<file path="config.mk">
export PLATFORM = asap7
export DESIGN_NAME = pwm_update_scheduler_flat
export DESIGN_NICKNAME = d
export VERILOG_FILES = /design/src/rtl/pwm_update_scheduler_if.sv /design/src/rtl/pwm_update_scheduler.sv /design/src/flat_wrapper.sv
export SDC_FILE = /design/constraint.sdc
export NUM_CORES = 1
export LEC_CHECK = 0
export BUFFER_PORTS_ARGS = -buffer_cell BUFx2_ASAP7_75t_R
export CORE_AREA = 3 3 18.2 18.4
export CORNER = WC
export DETAILED_ROUTE_END_ITERATION = 8
export DIE_AREA = 0 0 21.2 21.4
export MAX_ROUTING_LAYER = M5
export RECOVER_POWER = 50
export SYNTH_ARGS = -nofsm -noshare
export SYNTH_HDL_FRONTEND = slang
export SYNTH_SLANG_ARGS = --single-unit
export TNS_END_PERCENT = 50
</file>
<file path="constraint.sdc">
# times in ps, capacitances in fF
create_clock -name clk -period 630 [get_ports clk]
set_clock_uncertainty 20 [all_clocks]
set_input_delay 157.5 -clock clk [delete_from_list [all_inputs] [get_ports clk]]
set_output_delay 157.5 -clock clk [all_outputs]
set_load 1 [all_outputs]
</file>
<file path="src/rtl/pwm_update_scheduler_if.sv">
// Register write bus from the SPI peripheral into the PWM update scheduler.
interface pwm_update_scheduler_if;
  logic       wr_valid;
  logic [6:0] wr_addr;
  logic [7:0] wr_data;

  modport master (output wr_valid, output wr_addr, output wr_data);
  modport slave  (input  wr_valid, input  wr_addr, input  wr_data);
endinterface

</file>
<file path="src/rtl/pwm_update_scheduler.sv">
// Shadows PWM config writes and commits them to live registers 2 cycles after a period tick, force or timeout.
// No backpressure: a write is accepted every cycle, including in the commit cycle.
module pwm_update_scheduler #(
  parameter int MAX_WAIT = 1023
) (
  input  logic                         clk,
  input  logic                         rst,
  pwm_update_scheduler_if.slave        wr,
  input  logic                         period_tick,
  output logic [7:0]                   en_reg_out_7_0,
  output logic [7:0]                   en_reg_out_15_8,
  output logic [7:0]                   en_reg_pwm_7_0,
  output logic [7:0]                   en_reg_pwm_15_8,
  output logic [7:0]                   pwm_duty_cycle,
  output logic                         pending,
  output logic                         commit_pulse,
  output logic                         err_addr
);

  localparam int CW = (MAX_WAIT > 1) ? $clog2(MAX_WAIT) : 1;
  localparam logic [CW-1:0] LAST = CW'(MAX_WAIT - 1);

  typedef enum logic [1:0] {IDLE, PENDING, COMMIT} state_t;

  state_t              state;
  logic [4:0][7:0]     shadow;
  logic [4:0][7:0]     live;
  logic [4:0]          mask;
  logic [CW-1:0]       wait_cnt;

  logic [4:0]          wr_bit;
  logic                force_req;
  logic                err_clr;
  logic                err_set;

  always_comb begin
    wr_bit = '0;
    for (int i = 0; i < 5; i++) begin
      wr_bit[i] = wr.wr_valid && (wr.wr_addr == 7'(i));
    end
    force_req = wr.wr_valid && (wr.wr_addr == 7'd5) && wr.wr_data[0];
    err_clr   = wr.wr_valid && (wr.wr_addr == 7'd5) && wr.wr_data[1];
    err_set   = wr.wr_valid && (wr.wr_addr >= 7'd6);
  end

  always_ff @(posedge clk) begin
    if (rst) begin
      state        <= IDLE;
      shadow       <= '0;
      live         <= '0;
      mask         <= '0;
      wait_cnt     <= '0;
      commit_pulse <= 1'b0;
      err_addr     <= 1'b0;
    end else begin
      for (int i = 0; i < 5; i++) begin
        if (wr_bit[i]) shadow[i] <= wr.wr_data;
      end

      if (err_clr)      err_addr <= 1'b0;
      else if (err_set) err_addr <= 1'b1;

      commit_pulse <= 1'b0;

      case (state)
        IDLE: begin
          if (|wr_bit) begin
            mask     <= wr_bit;
            wait_cnt <= '0;
            state    <= PENDING;
          end
        end
        PENDING: begin
          mask     <= mask | wr_bit;
          wait_cnt <= wait_cnt + CW'(1);
          if (period_tick || force_req || (wait_cnt == LAST)) state <= COMMIT;
        end
        COMMIT: begin
          // Live takes the pre-write shadow; a same-cycle write starts the next update.
          for (int i = 0; i < 5; i++) begin
            if (mask[i]) live[i] <= shadow[i];
          end
          commit_pulse <= 1'b1;
          mask         <= wr_bit;
          wait_cnt     <= '0;
          state        <= (|wr_bit) ? PENDING : IDLE;
        end
        default: state <= IDLE;
      endcase
    end
  end

  assign en_reg_out_7_0  = live[0];
  assign en_reg_out_15_8 = live[1];
  assign en_reg_pwm_7_0  = live[2];
  assign en_reg_pwm_15_8 = live[3];
  assign pwm_duty_cycle  = live[4];
  assign pending         = |mask;

endmodule

</file>
<file path="src/flat_wrapper.sv">
// flat-port wrapper written by rule: the top's interface ports become plain ports
module pwm_update_scheduler_flat 
#(
  parameter int MAX_WAIT = 1023
)
  (clk, rst, period_tick, en_reg_out_7_0, en_reg_out_15_8, en_reg_pwm_7_0, en_reg_pwm_15_8, pwm_duty_cycle, pending, commit_pulse, err_addr, wr_wr_valid, wr_wr_addr, wr_wr_data);
  pwm_update_scheduler_if wr_i ();
  input  logic clk;
  input  logic rst;
  input  logic period_tick;
  output logic [7:0] en_reg_out_7_0;
  output logic [7:0] en_reg_out_15_8;
  output logic [7:0] en_reg_pwm_7_0;
  output logic [7:0] en_reg_pwm_15_8;
  output logic [7:0] pwm_duty_cycle;
  output logic pending;
  output logic commit_pulse;
  output logic err_addr;
  input wire logic [$bits(wr_i.wr_valid)-1:0] wr_wr_valid;
  input wire logic [$bits(wr_i.wr_addr)-1:0] wr_wr_addr;
  input wire logic [$bits(wr_i.wr_data)-1:0] wr_wr_data;
  assign wr_i.wr_valid = wr_wr_valid;
  assign wr_i.wr_addr = wr_wr_addr;
  assign wr_i.wr_data = wr_wr_data;
  pwm_update_scheduler #(.MAX_WAIT(MAX_WAIT)) u_core (.clk(clk), .rst(rst), .wr(wr_i), .period_tick(period_tick), .en_reg_out_7_0(en_reg_out_7_0), .en_reg_out_15_8(en_reg_out_15_8), .en_reg_pwm_7_0(en_reg_pwm_7_0), .en_reg_pwm_15_8(en_reg_pwm_15_8), .pwm_duty_cycle(pwm_duty_cycle), .pending(pending), .commit_pulse(commit_pulse), .err_addr(err_addr));
endmodule
</file>
==> results of run 1 <==
-- stage by stage --
stage / setup slack [ps] / util / area [µm²] / cells / hold slack, ps
final: 136.7 / 0.2961 / 67.94 / 609 / 72.32
after global routing: 117.4 / 0.2961 / 67.94 / 609 / 75.71
after CTS: 131.4 / 0.2961 / 67.94 / 609 / 73.56
after detailed placement: 75.95 / 0.2876 / 65.97 / 593 / 72.40
after global placement: 82.11 / 0.2876 / 65.97 / 593 / 67.45
after floorplan: 109.4 / - / 70.25 / 535 / 64.47
-- logic make-up after synthesis --
family	after synthesis	synth area share
buffers and inverters	189	0.2210
DFF	99	0.4110
and+or+nand+nor	135	0.1770
AOI/OAI and AO/OA	112	0.1910
-- final cells by class --
| class | count | area, µm² |
|---|---|---|
| Fill cell | 1046 | 161.5 |
| Sequential cell | 99 | 28.87 |
| Multi-Input combinational cell | 247 | 25.85 |
| Timing Repair Buffer | 68 | 5.030 |
| Tap cell | 112 | 3.266 |
| Inverter | 67 | 2.960 |
| Clock buffer | 14 | 1.823 |
| Clock inverter | 2 | 0.1458 |
-- worst paths after layout --
check | endpoint | slack, ps | cells after the start
worst min-delay path | u_core.wait_cnt[7] | 72 | 1
worst min register to register | u_core.wait_cnt[7] | 72 | 1
worst max register to register | u_core.en_reg_pwm_7_0[3] | 159 | 4
worst max-delay path | pending | 137 | 3
-- state kept, by name, indices dropped and copies added (netlist names) --
| signal | count |
|---|---|
| u_core.pwm_duty_cycle | 8 |
| u_core.shadow | 40 |
| u_core.commit_pulse | 1 |
| u_core.wait_cnt | 10 |
| u_core.en_reg_out_7_0 | 8 |
| u_core.en_reg_pwm_15_8 | 8 |
| u_core.mask | 5 |
| u_core.state | 2 |
| u_core.en_reg_out_15_8 | 8 |
| u_core.en_reg_pwm_7_0 | 8 |
| u_core.err_addr | 1 |
-- cell usage in the layout (no fill, tap or decap), types with 3 or more instances in the layout --
cell type,synthesis,routed
OR5x1,7,7
INVx1,67,66
AOI21x1,4,4
INVx3,0,3
BUFx4f,0,4
AO221x1,6,6
AO21x1,7,7
OR2x2,3,3
AND3x1,14,14
BUFx4,0,9
OA211x2,83,83
OAI21x1,3,3
NAND2x1,84,84
BUFx2,72,67
OR4x1,6,6
DFFHQNx1,99,99
AND4x1,3,3
NOR2x1,8,8
-- power by group --
group	switching (mW)	total [mW]	internal, mW	leakage [nW]
logic	0.00557	0.00886	0.00268	608
registers	0.000364	0.146	0.146	248
clock network	0.0476	0.0903	0.0426	34.4
total	0.0535	0.246	0.191	891
-- per-layer routing --
| layer | share of wire | global-route usage |
|---|---|---|
| M4 | 0.084 | 0.01368 |
| M2 | 0.42 | 0.07807 |
| M3 | 0.45 | 0.06335 |
| M7 | 0 | - |
| M5 | 0.051 | 0.01551 |
| M6 | 0 | - |
-- critical path, stage by stage (launching register included) --
cell      delay [ps]
DFFHQNx1          99
AND5x1            71
INVx1             17
BUFx2             31
==> flow_summary.json, run 1 <==
{
  "yosysSeqAreaShare": 0.4110,
  "grt_max_degree": 42,
  "cts-hold-fix-buffers": 0,
  "cts_setup_buffers": 0,
  "ant_nets": 0,
  "async_flop_share": 0,
  "clk_path_buf_depth": 2,
  "crit_required_ps": 453,
  "p_per_area_nw_per_um2": 3614,
  "totalPowerFinal_mw": 0.2456,
  "syn_avg_cell_area_um2": 0.1313,
  "netlist_area_um2": 70.25,
  "die_y_um": 21.40,
  "fin_nets": 511,
  "die_width_um": 21.20,
  "cts_made_buffers": 9,
  "critPathMaxFanout": 3,
  "wl_m4_um": 111,
  "drt_wl_total_mm": 1.325,
  "dieArea_um2": 453.7,
  "hp-class": "register to register",
  "ioPinCount": 62,
  "final_hold_viol_count": 0,
  "clk_pin_slew_ps": 43,
  "synth_most_common_cell": "DFFHQNx1",
  "crit_path_start": "u_core.mask[2]",
  "wire_per_inst_um": 2.176,
  "core_um2": 229.4,
  "holdCritStartpoint": "u_core.wait_cnt[7]",
  "m2_length_um": 551,
  "port_buffers": 61,
  "rows": 56,
  "ys_types": 29,
  "leakage_nw": 890.8,
  "synthTopCellsByCount": "99 x DFFHQNx1, 84 x NAND2x1, 83 x OA211x2",
  "post-route-drc-count": 0,
  "rr_startpoint": "u_core.state[1]",
  "clkLatencyLatePin_ps": 97,
  "area_delta_synth_final_pct": -3.279,
  "cts_tree": "built",
  "synth_top_cell_by_area": "DFFHQNx1",
  "period_share": 0.7830,
  "yosys_most_used_dff": "DFFHQNx1",
  "rsz0062_at_grt": "false",
  "yosysWarningCount": 1,
  "end_kind": "output pin",
  "grt_pass1_wl_mm": 1.990,
  "tns_ps": 0,
  "antenna_cells": 0,
  "wl_m3_um": 593,
  "start_util": 0.3062,
  "overflow": 0,
  "synth.area.top_cells": "DFFHQNx1 41%, OA211x2 14%, NAND2x1 10%",
  "clk_root_buffer_cell": "BUFx4",
  "drt_iter0_markers": 157,
  "vias_per_cell": 6.548,
  "finalCriticalPeriod_ps": 493.3,
  "dp_hpwl_um": 969.6,
  "grt_use_total": 0.04531,
  "synth_cells": 535,
  "gp_congestion": 0.5622,
  "maxCapViolCount": 0,
  "drtPass1Iterations": 3,
  "ys_ff_latch": 99,
  "vias": 3988,
  "grt_pass1_vias": 3679,
  "max_freq_ghz": 2.027,
  "cts.sinks": 99,
  "finalSetupViolations": 0,
  "startpoint_type": "register",
  "critPathKind": "register to output pin",
  "peakVddDrop_uv": 892.8,
  "synth_top_area_share": 0.4110,
  "post_cts_resized": 0,
  "syn_nets": 554,
  "tightest_slew_ps": 205.3,
  "cp_data_arrival_time_ps": 316,
  "final_max_slew_viol_count": 0,
  "htree_levels": 3,
  "status": "finished clean",
  "slew_headroom": 0.3584,
  "drive_above_1_share": 0.3642
}
Note: power is estimated with default switching activity, not from simulation.
==> run 2, diff against run 1 <==
--- a/config.mk
+++ b/config.mk
@@ -5,11 +5,12 @@
 export SDC_FILE = /design/constraint.sdc
 export NUM_CORES = 1
 export LEC_CHECK = 0
+export ABC_AREA = 1
 export BUFFER_PORTS_ARGS = -buffer_cell BUFx2_ASAP7_75t_R
-export CORE_AREA = 3 3 18.2 18.4
+export CORE_AREA = 3 3 18.1 18.3
 export CORNER = WC
 export DETAILED_ROUTE_END_ITERATION = 8
-export DIE_AREA = 0 0 21.2 21.4
+export DIE_AREA = 0 0 21.1 21.3
 export MAX_ROUTING_LAYER = M5
 export RECOVER_POWER = 50
 export SYNTH_ARGS = -nofsm -noshare
==> constraint.sdc (replaced) <==
# times in ps, capacitances in fF
create_clock -name clk -period 470 [get_ports clk]
set_clock_uncertainty 20 [all_clocks]
set_input_delay 117.5 -clock clk [delete_from_list [all_inputs] [get_ports clk]]
set_output_delay 117.5 -clock clk [all_outputs]
set_load 1 [all_outputs]
==> flow_summary.json, run 2 <==
{
  "synth_cells": 555,
  "yosysWarningCount": 1,
  "yosysSeqAreaShare": 0.4179,
  "vias_per_cell": 6.085,
  "switching_share": 0.2137,
  "p_switching_mw": 0.07571,
  "r2r_cells": 5,
  "grt_pass1_wl_mm": 2.131,
  "reg2reg_slack_ps": 19,
  "fillers": 1081,
  "cts_tree": "built",
  "synth_top_cell_by_area": "DFFHQNx1",
  "cts.sinks": 99,
  "dieArea_um2": 449.4,
  "grt_max_degree": 36,
  "rr_startpoint": "u_core.state[1]",
  "syn_nets": 574,
  "end_kind": "output pin",
  "synth_top_area_share": 0.4179,
  "clk_root_buffer_cell": "BUFx4",
  "clk_path_buf_depth": 2,
  "yosys_most_used_dff": "DFFHQNx1",
  "hp-class": "input pin to register",
  "final_cell_mix": "105 x INVx1, 99 x DFFHQNx1, 77 x BUFx2",
  "cpPeakStageDelay_ps": 87,
  "cp_slowest_cell": "DFFHQNx1",
  "synthTopCellsByCount": "108 x INVx1, 99 x DFFHQNx1, 65 x NAND2x1",
  "drive_above_1_share": 0.2943,
  "m2_length_um": 568,
  "grt_pass1_vias": 3998,
  "die_y_um": 21.30,
  "period_share": 0.9789,
  "largest_register": "u_core.shadow",
  "seq_area_um2": 28.87,
  "multiInputGateArea_um2": 28.91,
  "finalCriticalPeriod_ps": 460.1,
  "combPwrFrac": 0.050,
  "final_util": 0.3327,
  "synth.area.top_cells": "DFFHQNx1 42%, AOI21x1 9.6%, NAND2x1 8.2%",
  "netlist_area_um2": 69.08,
  "status": "finished clean",
  "die_width_um": 21.10,
  "vias": 4205,
  "cts-hold-fix-buffers": 0,
  "clkLatencyLatePin_ps": 97,
  "clkPwrFrac": 0.396,
  "holdCritStartpoint": "period_tick",
  "tightest_slew_ps": 194.0,
  "drt_wl_total_mm": 1.369,
  "p_per_area_nw_per_um2": 4759,
  "place_area_um2": 71.73,
  "rows": 55,
  "finalWorstSetupSlack_ps": 9.929,
  "hold_end": "u_core.state[0]",
  "overflow": 0,
  "crit_required_ps": 333,
  "critPathKind": "register to output pin",
  "ioPinCount": 62,
  "port_buffers": 61,
  "rsz0062_at_grt": "true",
  "post-route-drc-count": 0,
  "final_max_slew_viol_count": 0,
  "maxCapViolCount": 0,
  "internal_power_mw": 0.2775,
  "synth_most_common_cell": "INVx1",
  "startpoint_type": "register",
  "async_flop_share": 0,
  "wire_per_inst_um": 1.981,
  "finalSetupViolations": 0,
  "stdcell_area_um2": 74.43,
  "crit_buf_inv": 2,
  "leakage_nw": 963.5,
  "fin_nets": 596,
  "reg_top3": "u_core.shadow x40, u_core.wait_cnt x10",
  "largest_reg_flops": 40,
  "core_um2": 223.7,
  "htree_levels": 3,
  "final_hold_viol_count": 0,
  "cp_data_arrival_time_ps": 323,
  "final_common_cell": "INVx1",
  "drtPass1Iterations": 3,
  "power_frac_seq": 0.554,
  "gp_congestion": 0.5824,
  "cp_top_family": "flip-flops",
  "wl_m4_um": 80,
  "r2r_end": "u_core.en_reg_pwm_15_8[2]",
  "critPathMaxFanout": 4,
  "dp_hpwl_mm": 1.058,
  "cts_made_buffers": 9,
  "wl_m3_um": 646,
  "area_delta_synth_final_pct": 7.746,
  "ys_ff_latch": 99,
  "antenna_cells": 0,
  "crit_path_cell_trace": "INVx2 > OR5x1 > BUFx3",
  "syn_avg_cell_area_um2": 0.1245,
  "max_freq_ghz": 2.174,
  "grt_use_total": 0.04838,
  "place_ws_ps": 19.37,
  "slew_headroom": 0.3939,
  "holdPathStages": 5,
  "drt_iter0_markers": 88,
  "start_util": 0.3088,
  "clk_pin_slew_ps": 44,
  "ys_types": 26,
  "ant_nets": 0,
  "peakVddDrop_uv": 1206
}
-- run 2: cell count changes after synthesis, sizes merged, moves of 8 or more --
cell,delta
OAI21,+27
AO21,+10
INV,+43
OR5,-8
BUF,-51
OA21,+18
OA211,-43
NOR2,+8
NAND2,-19
AOI21,+53
-- run 2: kinds of logic after synthesis --
logic type | share of synthesized area
and+or+nand+nor | 0.1431
AOI/OAI and AO/OA | 0.2731
xor gates and xnor gates | 0.002322
DFF | 0.4179
buffers and inverters | 0.1636
-- run 2: power by group through the flow --
| stage | clock network [mW] | logic [mW] | registers (mW) |
|---|---|---|---|
| after global placement | 0 | 0.0177 | 0.205 |
| after CTS | 0.142 | 0.0180 | 0.196 |
| after floorplan | 0 | 0.0132 | 0.205 |
| after global routing | 0.149 | 0.0189 | 0.196 |
| after detailed placement | 0 | 0.0180 | 0.205 |
| final | 0.140 | 0.0177 | 0.196 |
-- run 2: how the worst max path moves through the flow --
| stage | endpoint | depth (start not counted) | start | slack (ps) |
|---|---|---|---|---|
| CTS | pending | 3 | u_core.mask[4] | 2 |
| floorplan | u_core.mask[3] | 8 | wr_wr_addr[1] | 65 |
| finish | pending | 3 | u_core.mask[3] | 10 |
| detailed placement | u_core.shadow[28] | 8 | wr_wr_addr[4] | 19 |
| global placement | u_core.shadow[25] | 8 | wr_wr_addr[5] | 30 |
| global route | pending | 3 | u_core.mask[3] | -6 |
-- run 2: final cells by class --
class,count,area share
timing repair buffer,82,0.08306
sequential,99,0.3879
clock inverter,1,0.0009794
clock buffer,14,0.03056
multi-input combinational,275,0.3884
inverter,110,0.06601
tap,110,0.04310
-- run 2: layer usage --
| metal | part of all wire | vias up | global-route usage |
|---|---|---|---|
| M2 | 0.41 | 2253 | 0.07986 |
| M5 | 0.054 | 0 | 0.01511 |
| M4 | 0.058 | 51 | 0.01354 |
| M6 | 0 | 0 | - |
| M3 | 0.47 | 138 | 0.07267 |
| M1 | - | 1763 | - |
| M7 | 0 | - | - |
-- run 2: worst register-to-register path, delay by kind of cell, from the launching register on --
| kind | cells | stage delay (ps) |
|---|---|---|
| buffers and inverters | 2 | 168 |
| AND/OR/NAND/NOR | 2 | 93 |
| flip-flops | 1 | 109 |
| AO/OA/AOI/OAI | 1 | 57 |
-- run 2: timing repair --
action,4_1_cts,5_1_grt
endpoints found under the setup margin,1,1
setup buffers,2,3
resized for setup,4,0
pin swaps,1,1
-- run 2: per-stage QoR --
| step | setup TNS, ps | hold slack, ps | cells | total power [mW] |
|---|---|---|---|---|
| finish | 0 | 56.63 | 691 | 0.3542 |
| global route | -5.941 | 52.38 | 691 | 0.3636 |
| CTS | 0 | 55.51 | 688 | 0.3563 |
| detailed placement | 0 | 84.04 | 671 | 0.2227 |
| global placement | 0 | 82.84 | 671 | 0.2225 |
| floorplan | 0 | 78.81 | 555 | 0.2179 |
==> run 3, diff against run 2 <==
--- a/config.mk
+++ b/config.mk
@@ -12,6 +12,7 @@
 export DETAILED_ROUTE_END_ITERATION = 8
 export DIE_AREA = 0 0 21.1 21.3
 export MAX_ROUTING_LAYER = M5
+export PLACE_DENSITY = 0.51
 export RECOVER_POWER = 50
 export SYNTH_ARGS = -nofsm -noshare
 export SYNTH_HDL_FRONTEND = slang
==> flow_summary.json, run 3 (same netlist as run 2, synthesis figures left out) <==
{
  "clk_pin_slew_ps": 46,
  "finalSetupViolations": 0,
  "peakVddDrop_uv": 1073,
  "critPathMaxFanout": 3,
  "final_cell_mix": "102 x INVx1, 99 x DFFHQNx1, 79 x BUFx2",
  "p_per_area_nw_per_um2": 4840,
  "grt_max_degree": 26,
  "max_freq_ghz": 2.188,
  "tightest_slew_ps": 163.3,
  "rows": 55,
  "cp_slowest_cell": "DFFHQNx1",
  "finalCriticalPeriod_ps": 457.1,
  "vias": 4115,
  "wire_per_inst_um": 1.954,
  "final_max_slew_viol_count": 0,
  "clk_root_buffer_cell": "BUFx4",
  "drt_iter0_markers": 103,
  "gp_congestion": 0.5297,
  "vias_per_cell": 5.947,
  "hp-class": "input pin to register",
  "ant_nets": 0,
  "holdPathStages": 5,
  "r2r_cells": 5,
  "leakage_nw": 966.0,
  "largest_reg_flops": 40,
  "cts_tree": "built",
  "core_um2": 223.7,
  "cts.sinks": 99,
  "totalPowerFinal_mw": 0.3619,
  "overflow": 0,
  "largest_register": "u_core.shadow",
  "critPathKind": "register to output pin",
  "crit_required_ps": 333,
  "startpoint_type": "register",
  "fin_nets": 596,
  "maxCapViolCount": 0,
  "area_delta_synth_final_pct": 8.252,
  "final_common_cell": "INVx1",
  "clkLatencyLatePin_ps": 99,
  "start_util": 0.3088,
  "grt_use_total": 0.04757,
  "grt_pass1_vias": 3925,
  "final_util": 0.3342,
  "dp_hpwl_mm": 1.042,
  "r2r_end": "u_core.en_reg_pwm_15_8[1]",
  "cpPeakStageDelay_ps": 87,
  "dieArea_um2": 449.4,
  "htree_levels": 3,
  "cp_data_arrival_time_ps": 320,
  "slew_headroom": 0.4897,
  "tns_ps": 0,
  "fillers": 1122,
  "period_share": 0.9725,
  "end_kind": "output pin",
  "reg2reg_slack_ps": 57,
  "clk_path_buf_depth": 2,
  "finalWorstSetupSlack_ps": 12.92,
  "drtPass1Iterations": 4,
  "place_ws_ps": 28.26,
  "die_y_um": 21.30,
  "drive_above_1_share": 0.3007,
  "crit_path_cell_trace": "INVx2 > OR5x1 > BUFx3",
  "grt_pass1_wl_mm": 2.079,
  "status": "finished clean",
  "cts-hold-fix-buffers": 0,
  "holdCritStartpoint": "period_tick",
  "die_width_um": 21.10,
  "cts_made_buffers": 9,
  "rsz0062_at_grt": "true",
  "ioPinCount": 62,
  "post-route-drc-count": 0,
  "drt_wl_total_mm": 1.352,
  "reg_top3": "u_core.shadow x40, u_core.wait_cnt x10",
  "rr_startpoint": "u_core.state[1]",
  "hold_end": "u_core.state[0]",
  "final_hold_viol_count": 0,
  "port_buffers": 61,
  "antenna_cells": 0
}
run 3: cell count changes in the layout (fill, tap and decap cells not counted), sizes merged:
cell / delta
INV: +1
BUF: -1
CKINVDC: +1
run 3: where the power goes:
group	switching [mW]	total [mW]	internal [mW]
Sequential	0.000386	0.196	0.195
Clock	0.0699	0.148	0.0783
Combinational	0.0118	0.0177	0.00521
Total	0.0821	0.362	0.279
run 3: final cells by class:
class / count / area [µm²] / area share
clock buffers: 13 / 2.202 / 0.02944
clock inverters: 3 / 0.5540 / 0.007409
inverters: 110 / 4.957 / 0.06629
multi-input cells: 275 / 28.91 / 0.3866
flip-flops and latches: 99 / 28.87 / 0.3860
well taps: 110 / 3.208 / 0.04289
repair buffers: 82 / 6.080 / 0.08130
run 3: worst max-delay path by stage:
| stage | slack, ps | end | from |
|---|---|---|---|
| final | 13 | pending | u_core.mask[1] |
| after global routing | 0.2 | pending | u_core.mask[0] |
| after CTS | 3 | pending | u_core.mask[4] |
| after detailed placement | 28 | u_core.shadow[0] | wr_wr_addr[5] |
| after global placement | 35 | u_core.shadow[5] | wr_wr_addr[5] |
| after floorplan | 65 | u_core.mask[3] | wr_wr_addr[1] |
run 3: what timing repair did:
| item | CTS | global route |
|---|---|---|
| pin swaps | 1 | 0 |
| gates resized for setup | 2 | 4 |
| hold endpoints to repair | 0 | 0 |
| gates cloned | 0 | 0 |
| setup buffers | 3 | 1 |
| setup endpoints to repair | 1 | 1 |
run 3: metal layers:
layer / track usage / routed length (µm)
M5: 0.02289 / 107
M4: 0.01016 / 67
M3: 0.06980 / 627
M7: - / 0
M2: 0.07627 / 551
M6: - / 0
run 3: per-stage QoR:
| stage | area, µm² | std cells | hold slack, ps |
|---|---|---|---|
| global route | 74.78 | 692 | 51.95 |
| CTS | 74.81 | 691 | 54.30 |
| global placement | 71.81 | 672 | 83.26 |
| floorplan | 69.08 | 555 | 78.81 |
| detailed placement | 71.81 | 672 | 82.37 |
| finish | 74.78 | 692 | 55.31 |
run 3: worst max-delay path: cells and delay by family, from the launching register on:
| family | cells | cell delay (ps) |
|---|---|---|
| buffers and inverters | 2 | 55 |
| AND/OR/NAND/NOR | 1 | 78 |
| flip-flops | 1 | 87 |
